===== config.mk =====
export PLATFORM = asap7
export DESIGN_NAME = ripple_carry_adder32
export DESIGN_NICKNAME = d
export VERILOG_FILES = /design/src/rtl/ripple_carry_adder32.sv
export SDC_FILE = /design/constraint.sdc
export NUM_CORES = 1
export LEC_CHECK = 0
export ABC_AREA = 0
export BUFFER_PORTS_ARGS = -buffer_cell BUFx2_ASAP7_75t_R
export CORE_MARGIN = 1
export CORE_UTILIZATION = 36
export CORNER = BC
export DETAILED_ROUTE_END_ITERATION = 12
export MAX_ROUTING_LAYER = M5
export SLEW_MARGIN = 10
export SYNTH_ARGS = -nofsm -noshare
export SYNTH_HDL_FRONTEND = slang
export SYNTH_SLANG_ARGS = --single-unit

===== constraint.sdc =====
# times in ps, capacitances in fF
create_clock -name clk -period 1095 [get_ports clk]
set_input_delay 109.5 -clock clk [delete_from_list [all_inputs] [get_ports clk]]
set_output_delay 109.5 -clock clk [all_outputs]
set_load 3 [all_outputs]

===== src/rtl/ripple_carry_adder32.sv =====
// Registered ripple-carry adder: WIDTH single-bit full-adder cells chained bit 0 upward,
// with sum, carry-out and signed overflow captured one cycle after in_valid.

module rca_full_adder (
  input  logic a_i,
  input  logic b_i,
  input  logic c_i,
  output logic s_o,
  output logic co_o
);
  logic p;

  assign p    = a_i ^ b_i;
  assign s_o  = p ^ c_i;
  assign co_o = (a_i & b_i) | (c_i & p);
endmodule

module ripple_carry_adder32 #(
  parameter int WIDTH = 32
) (
  input  logic             clk,
  input  logic             rst_n,
  input  logic [WIDTH-1:0] a,
  input  logic [WIDTH-1:0] b,
  input  logic             cin,
  input  logic             in_valid,
  output logic [WIDTH-1:0] sum,
  output logic             cout,
  output logic             overflow,
  output logic             out_valid
);
  logic [WIDTH:0]   c;
  logic [WIDTH-1:0] s_p0;

  logic [WIDTH-1:0] sum_q, sum_d;
  logic             cout_q, cout_d;
  logic             ovf_q, ovf_d;
  logic             vld_q, vld_d;

  assign c[0] = cin;

  // Stage p0: structural carry ripple, bit 0 to bit WIDTH-1
  for (genvar i = 0; i < WIDTH; i++) begin : g_fa
    rca_full_adder u_fa (
      .a_i  (a[i]),
      .b_i  (b[i]),
      .c_i  (c[i]),
      .s_o  (s_p0[i]),
      .co_o (c[i+1])
    );
  end

  always_comb begin
    sum_d  = sum_q;
    cout_d = cout_q;
    ovf_d  = ovf_q;
    vld_d  = 1'b0;
    if (in_valid) begin
      sum_d  = s_p0;
      cout_d = c[WIDTH];
      // Carry into and out of the sign bit disagree only on signed overflow
      ovf_d  = c[WIDTH] ^ c[WIDTH-1];
      vld_d  = 1'b1;
    end
  end

  // Stage p1: output registers; reset takes priority over a capture
  always_ff @(posedge clk) begin
    if (!rst_n) begin
      sum_q  <= '0;
      cout_q <= 1'b0;
      ovf_q  <= 1'b0;
      vld_q  <= 1'b0;
    end else begin
      sum_q  <= sum_d;
      cout_q <= cout_d;
      ovf_q  <= ovf_d;
      vld_q  <= vld_d;
    end
  end

  assign sum       = sum_q;
  assign cout      = cout_q;
  assign overflow  = ovf_q;
  assign out_valid = vld_q;
endmodule


==> metrics.cfg, run 1 <==
[power_and_ir_drop]
p_total_w = 0.000130
p_per_area_mw_per_mm2 = 3510
ir_drop_v = 0.000586
p_leak_nw = 21.6

[clocking]
clk_latency_ps = 38
hold_buffers = 0
tritoncts = built
postCtsSetupBuffers = 0
cts_buffer_depth = 2
cts_resized = 0
cts_inserted_buffers = 5
h-tree-depth = 2
clock-sinks = 35
ctsRootBufferMaster = BUFx2
clk_pin_slew_ps = 24

[floorplan]
initial_core_util = 0.373
ios = 103
die_w_um = 10.9
dieArea_um2 = 119
num_rows = 32
core_area_um2 = 76.5
die_h_um = 10.9

[place]
globalplace.congestion = 0.573
io_buffer_count = 102
dp_hpwl_um = 431
dp_cells = 374

[critical_path]
path_delay_family = adder cells
critPathLaunchType = input pin
path_depth = 64
crit_path_frequent_cell = FAx1
critPathKind = input pin to flop
regToRegEndpoint = overflow
slowest_delay_ps = 29
cp.required_ps = 1125
path_buf_inv = 31
worstSetupEndpointType = flop
startpoint = a[0]
rr_worst_depth = 3
cp.arrival_ps = 1067
cp_slowest_cell = FAx1
reg2reg_slack_ps = 1006
endpoint = sum[31]
reg2reg_from = overflow
cp_max_fo = 2

[logic_synthesis]
synth_nets = 318
netlist_area_um2 = 28.5
syn_area_per_cell_um2 = 0.131
synth_cells = 218
seq_area_frac_synth = 0.358
synth_warnings = 1
synth.distinct_cells = 13
ys_ff_latch = 35

[grt]
grt-ovfl-total = 0
grt_pass1_wl_um = 904
grt_pass1_vias = 2105
grt_use_total = 0.0760
grt_max_degree = 64

[layout]
mostFrequentLayoutCells = BUFx2, INVx1, DFFHQNx1, NAND2x1, OA211x2
register_area_um2 = 10.2
stdcell_count = 382
nNetsFinal = 417
drive_gt1_frac = 0.462
antenna_cells = 0
multi_input_area_um2 = 13.9
fillers = 436
areaGrowthSynthToFinish_pct = 30.2
layout_commonest_cell = BUFx2

[sta]
slew_headroom = 0.375
worst_pin_slew_ps = 200
fin_crit_sh = 0.947
rsz0062_at_grt = no
hold_ws_ps = 51.7
clock_skew_ps = 0
finalSetupTns_ps = 0
setup_viol = 0
hold_viol_final = 0
fmax_mhz = 964
post-route-min-period_ps = 1037
finalMaxSlewViolations = 0

[routing]
wire_per_inst_um = 1.40
drc = 0
ant_nets = 0
first_pass_iters = 3
drt_wl_total_um = 535
initialDrtViolationCount = 61
vias = 2003
viasPerCell = 5.24

[worst_hold_path]
hold_class = flop to flop

[outcome]
outcome = finished, final reports clean

[job]
max_cap_viol_count = 0

==> synthesized netlist by cell type <==
cell | instances | area [um2]
AND2x2 | 1 | 0.0875
AND3x1 | 2 | 0.175
BUFx12f | 3 | 0.787
BUFx2 | 6 | 0.437
BUFx6f | 1 | 0.146
DFFHQNx1 | 35 | 10.2
FAx1 | 32 | 6.53
INVx1 | 69 | 3.02
INVx2 | 1 | 0.0583
NAND2x1 | 33 | 2.89
OA211x2 | 33 | 3.85
OA21x2 | 1 | 0.102
OA31x2 | 1 | 0.219
==> power by group <==
group	internal [W]	switching (W)
Combinational	0.0000223	0.0000247
Clock	0.0000117	0.0000161
Sequential	0.0000538	0.00000145
Total	0.0000878	0.0000423
==> worst min-delay path by stage <==
stage,start,to,cells after the start
2_1_floorplan,cout,cout,2
6_report,sum[17],sum[17],2
4_1_cts,sum[23],sum[23],2
3_5_place_dp,sum[23],sum[23],2
5_1_grt,sum[26],sum[26],2
3_3_place_gp,sum[6],sum[6],2
==> registers in the layout (all words and copies together), names as in the netlist <==
signal,cells
sum,32
overflow,1
cout,1
out_valid,1
==> worst reg2reg max path: cells and delay by family (launching register included) <==
family | cells | stage delay (ps)
AO/OA/AOI/OAI | 2 | 37
buffers and inverters | 1 | 9
flip-flops | 1 | 38
==> stage by stage <==
| step | setup WS (ps) | instance area [um2] | utilization |
|---|---|---|---|
| 2_1_floorplan | 63.4 | 28.5 | - |
| 3_3_place_gp | 3.18 | 36.4 | 0.476 |
| 3_5_place_dp | -0.345 | 36.4 | 0.476 |
| 4_1_cts | 42.9 | 37.1 | 0.485 |
| 5_1_grt | 0.536 | 37.1 | 0.485 |
| 6_report | 57.9 | 37.1 | 0.485 |
==> cell type report <==
cell class | instances | share of cell area
multi-input combinational | 103 | 0.373
tap | 64 | 0.0503
sequential | 35 | 0.275
timing repair buffer | 102 | 0.201
inverter | 70 | 0.0829
clock buffer | 8 | 0.0181
==> cells by family (layout without fill, tap and decap cells) <==
| kind of cell | after synthesis | count (layout) | synth area share |
|---|---|---|---|
| buffers and inverters | 80 | 180 | 0.156 |
| and+or+nand+nor | 36 | 36 | 0.110 |
| AOI/OAI and AO/OA | 35 | 35 | 0.146 |
| DFF | 35 | 35 | 0.358 |
| adders and majority gates | 32 | 32 | 0.229 |
==> metal layers <==
layer  up-vias  GRT usage  routed length, um
M7           -          -                  0
M1         778          -                  -
M5           0     0.0427                 59
M2        1041      0.120                201
M3         124     0.0996                223
M4          60     0.0291                 51
M6           0          -                  0
Power figures use the tool's default switching activity.
==> inputs of run 2 (changes only) <==
--- a/config.mk
+++ b/config.mk
@@ -13,4 +13,5 @@
 export DETAILED_ROUTE_END_ITERATION = 12
 export MAX_ROUTING_LAYER = M5
+export SKIP_LAST_GASP = 1
 export SLEW_MARGIN = 10
 export SYNTH_ARGS = -nofsm -noshare
==> constraint.sdc (replaced) <==
# times in ps, capacitances in fF
create_clock -name clk -period 1095 [get_ports clk]
set_input_delay 54.75 -clock clk [delete_from_list [all_inputs] [get_ports clk]]
set_output_delay 54.75 -clock clk [all_outputs]
set_load 3 [all_outputs]
==> run 2 against run 1 <==
  * Worst setup slack better by 49 ps
  * Maximum frequency up 4.9%
  * Global-route usage grew 0.33 points
  * Critical path depth is the same
  * Flip-flop and latch count unchanged
  * Clock skew unchanged
  * Sequential power hardly changed
  * Clock power hardly changed
  * Hold slack worse by 10 ps
==> metrics.cfg, run 2 (synthesis results as in run 1) <==
[clocking]
h-tree-depth = 2
cts_inserted_buffers = 5
tritoncts = built
clk_pin_slew_ps = 23
ctsRootBufferMaster = BUFx2
postCtsSetupBuffers = 0
clk_latency_ps = 37
clock-sinks = 35
hold_buffers = 0
cts_resized = 0
cts_buffer_depth = 2

[sta]
hold_viol_final = 0
fmax_mhz = 1010
finalSetupTns_ps = 0
fin_crit_sh = 0.902
finalMaxSlewViolations = 0
slew_headroom = 0.391
worst_pin_slew_ps = 195
rsz0062_at_grt = no
post-route-min-period_ps = 988
setup_viol = 0
clock_skew_ps = 0

[critical_path]
critPathKind = input pin to flop
critPathLaunchType = input pin
reg2reg_from = overflow
worstSetupEndpointType = flop
slowest_delay_ps = 28
regToRegEndpoint = overflow
crit_path_frequent_cell = FAx1
cp_slowest_cell = FAx1
cp_max_fo = 2
cp.arrival_ps = 1018
startpoint = b[0]
rr_worst_depth = 3
path_buf_inv = 31
cp.required_ps = 1124
path_delay_family = adder cells
reg2reg_slack_ps = 1005

[place]
io_buffer_count = 102
dp_hpwl_um = 445
globalplace.congestion = 0.583

[routing]
vias = 1986
viasPerCell = 5.20
routed-wl-m3_um = 231
wire_per_inst_um = 1.41
wl_m2_um = 199
initialDrtViolationCount = 56
drt_wl_total_um = 539
ant_nets = 0
maxUsedRoutingLayer = M5
first_pass_iters = 3
m4WireLength_um = 54
drc = 0

[power_and_ir_drop]
cell_internal_pwr_w = 0.0000878
sw_frac_of_total = 0.324
p_seq_frac = 0.425
ir_drop_v = 0.000752
pwr-share-clk = 0.213
p_leak_nw = 21.6
p_comb_frac = 0.362
power.switching_w = 0.0000421
p_per_area_mw_per_mm2 = 3500

[worst_hold_path]
hold_class = input pin to flop
min-delay-start = a[31]
hold_depth = 3
min_to = overflow

[layout]
nNetsFinal = 417
layout_commonest_cell = BUFx2
mostFrequentLayoutCells = BUFx2, INVx1, DFFHQNx1, NAND2x1, OA211x2
utilization = 0.485
drive_gt1_frac = 0.462
antenna_cells = 0
areaGrowthSynthToFinish_pct = 30.2
fillers = 450
largest_register_ffs = 32

[floorplan]
core_area_um2 = 76.5
dieArea_um2 = 119
ios = 103
initial_core_util = 0.373
die_h_um = 10.9
num_rows = 32
die_w_um = 10.9

[grt]
grt_max_degree = 64
grt-ovfl-total = 0
grt_use_total = 0.0792
grt_pass1_wl_um = 952
grt_pass1_vias = 2122

[outcome]
outcome = finished, final reports clean

[job]
max_cap_viol_count = 0

==> run 2: cell types whose count changed in the layout (fill, tap and decap cells not counted) <==
cell / change
BUFx2: +1
BUFx3: -1
==> run 2: worst register-to-register path, stage by stage (launching register included) <==
cell and delay (ps):
DFFHQNx1 38, INVx1 10, OA21x2 16, OA31x2 21
==> run 2: worst max-delay path by stage <==
stage                    to  cells after the start
floorplan           sum[31]                     63
global placement    sum[31]                     64
detailed placement  sum[31]                     64
CTS                 sum[31]                     64
global route        sum[31]                     64
finish              sum[31]                     64
==> run 2: layout make-up <==
cell class / count / area [um2] / share of cell area
multi-input cells: 103 / 13.9 / 0.373
flip-flops and latches: 35 / 10.2 / 0.275
repair buffers: 102 / 7.44 / 0.200
inverters: 70 / 3.08 / 0.0829
well taps: 64 / 1.87 / 0.0503
clock buffers: 8 / 0.671 / 0.0181
==> run 2: layer usage <==
metal | vias to the layer above | GRT usage
M1 | 779 | -
M3 | 125 | 0.109
M7 | - | -
M5 | 0 | 0.0403
M4 | 63 | 0.0298
M2 | 1019 | 0.124
M6 | 0 | -
==> run 2: power by group through the flow <==
| stage | logic (W) | registers (W) | clock network, W |
|---|---|---|---|
| finish | 0.0000470 | 0.0000553 | 0.0000276 |
| global route | 0.0000497 | 0.0000555 | 0.0000296 |
| CTS | 0.0000477 | 0.0000553 | 0.0000286 |
| detailed placement | 0.0000476 | 0.0000571 | 0 |
| global placement | 0.0000474 | 0.0000571 | 0 |
| floorplan | 0.0000335 | 0.0000570 | 0 |
==> run 2: stage by stage <==
stage	power [W]	setup WS [ps]	std cells	area [um2]	hold slack, ps
after detailed placement	0.000105	50.8	374	36.4	50.9
after CTS	0.000132	93.7	382	37.1	40.1
after global placement	0.000104	56.8	374	36.4	50.9
after global routing	0.000135	43.5	382	37.1	40.2
final	0.000130	107	382	37.1	41.4
after floorplan	0.0000905	118	218	28.5	55.4
==> inputs of run 3 (changes only) <==
Settings changed: PLACE_DENSITY from default to 0.62, SLEW_MARGIN 10 to 20.
==> run 3 against run 2 <==
  * Sequential share of layout area rose by 0.17 points
  * Register-to-register slack hardly changed
  * Combinational power about the same
  * Global-route usage down 0.28 points
  * Highest routed layer unchanged
  * Critical endpoint unchanged
  * Worst setup slack worse by 2.7 ps
  * Flip-flop and latch count unchanged
  * Largest cell class unchanged
  * Sequential power about the same
  * Non-clock buffer count stayed put
  * Clock-buffer cell count decreased by 2
==> metrics.cfg, run 3 (synthesis results as in run 1) <==
[place]
dp_hpwl_um = 437
globalplace.congestion = 0.566
place_area_um2 = 36.4
io_buffer_count = 102

[critical_path]
slowest_delay_ps = 30
crit_path_frequent_cell = FAx1
worstSetupEndpointType = flop
cp.arrival_ps = 1019
critPathKind = input pin to flop
cp.required_ps = 1124
cp_max_fo = 2
cp_slowest_cell = FAx1
critPathLaunchType = input pin

[grt]
grt_pass1_wl_um = 912
grt_use_total = 0.0764
use_m4 = 0.0281
m2_usage = 0.117
grt_pass1_vias = 2140
grt_max_degree = 64
grtUsagem3 = 0.106
grt-ovfl-total = 0
grt-busiest-layer = M2

[clocking]
clk_latency_ps = 36
cts_inserted_buffers = 5
hold_buffers = 0
cts_resized = 0
clock-sinks = 35
postCtsSetupBuffers = 0
clk_pin_slew_ps = 21
cts_buffer_depth = 2
ctsRootBufferMaster = BUFx2
h-tree-depth = 2
tritoncts = built

[outcome]
outcome = finished, final reports clean

[layout]
antenna_cells = 0
areaGrowthSynthToFinish_pct = 29.4
mostFrequentLayoutCells = BUFx2, INVx1, DFFHQNx1, NAND2x1, OA211x2
layout_commonest_cell = BUFx2
multi_input_area_um2 = 13.9
register_area_um2 = 10.2
drive_gt1_frac = 0.459
largest_register_ffs = 32
nNetsFinal = 417
stdcell_area_um2 = 36.9
fillers = 404

[routing]
drt_wl_total_um = 532
wire_per_inst_um = 1.40
first_pass_iters = 3
drc = 0
initialDrtViolationCount = 66
vias = 1995
ant_nets = 0
viasPerCell = 5.25

[sta]
worst_pin_slew_ps = 200
setup_viol = 0
finalSetupTns_ps = 0
hold_viol_final = 0
fin_crit_sh = 0.905
fmax_mhz = 1010
slew_headroom = 0.374
clock_skew_ps = 0
rsz0062_at_grt = no
finalMaxSlewViolations = 0
post-route-min-period_ps = 991

[power_and_ir_drop]
pwr-share-clk = 0.177
power.switching_w = 0.0000409
cell_internal_pwr_w = 0.0000835
ir_drop_v = 0.000598
p_seq_frac = 0.445
p_comb_frac = 0.378
p_leak_nw = 21.4
p_per_area_mw_per_mm2 = 3370
sw_frac_of_total = 0.329

[job]
max_cap_viol_count = 0

[floorplan]
die_w_um = 10.9
die_h_um = 10.9
num_rows = 32
core_area_um2 = 76.5
dieArea_um2 = 119
ios = 103
initial_core_util = 0.373

[worst_hold_path]
hold_class = input pin to flop

run 3: cell types whose count changed in the layout (fill, tap and decap cells not counted):
cell	before	now
BUFx4f	2	0
run 3: power groups by stage:
stage          sequential (W)  combinational (W)   clock, W
2_1_floorplan       0.0000570          0.0000335          0
6_report            0.0000553          0.0000471  0.0000220
3_5_place_dp        0.0000571          0.0000475          0
4_1_cts             0.0000553          0.0000477  0.0000227
3_3_place_gp        0.0000571          0.0000473          0
5_1_grt             0.0000555          0.0000498  0.0000240
run 3: area by class of cell:
type / instances / share of cell area
clock buffer: 6 / 0.0119
multi-input combinational: 103 / 0.376
inverter: 70 / 0.0834
timing repair buffer: 102 / 0.202
sequential: 35 / 0.277
tap: 64 / 0.0506
run 3: path summary, 6_finish.rpt:
check	start	to	slack, ps	cells past startpoint
setup reg to reg	overflow	overflow	1007	3
setup / recovery	b[0]	sum[31]	104	64
hold reg to reg	sum[16]	sum[16]	51	2
hold / removal	a[31]	overflow	43	3
run 3: critical path: cells and delay by family:
kind,cells,cell delay (ps)
AOI/OAI and AO/OA,1,23
adders and majority gates,32,559
buffers and inverters,31,378
run 3: routing by layer:
| metal | wire (um) | up-vias |
|---|---|---|
| M7 | 0 | - |
| M6 | 0 | 0 |
| M5 | 56 | 0 |
| M4 | 49 | 61 |
| M3 | 232 | 134 |
| M2 | 192 | 1023 |
| M1 | - | 777 |
run 3: per-stage QoR:
stage | total power (W) | hold WS [ps] | std cells | setup WS [ps] | utilization
6_report | 0.000124 | 42.6 | 380 | 104 | 0.482
2_1_floorplan | 0.0000905 | 55.4 | 218 | 118 | -
3_5_place_dp | 0.000105 | 51.0 | 374 | 50.1 | 0.476
5_1_grt | 0.000129 | 40.4 | 380 | 46.8 | 0.482
4_1_cts | 0.000126 | 41.4 | 380 | 92.8 | 0.482
3_3_place_gp | 0.000104 | 50.8 | 374 | 57.6 | 0.476
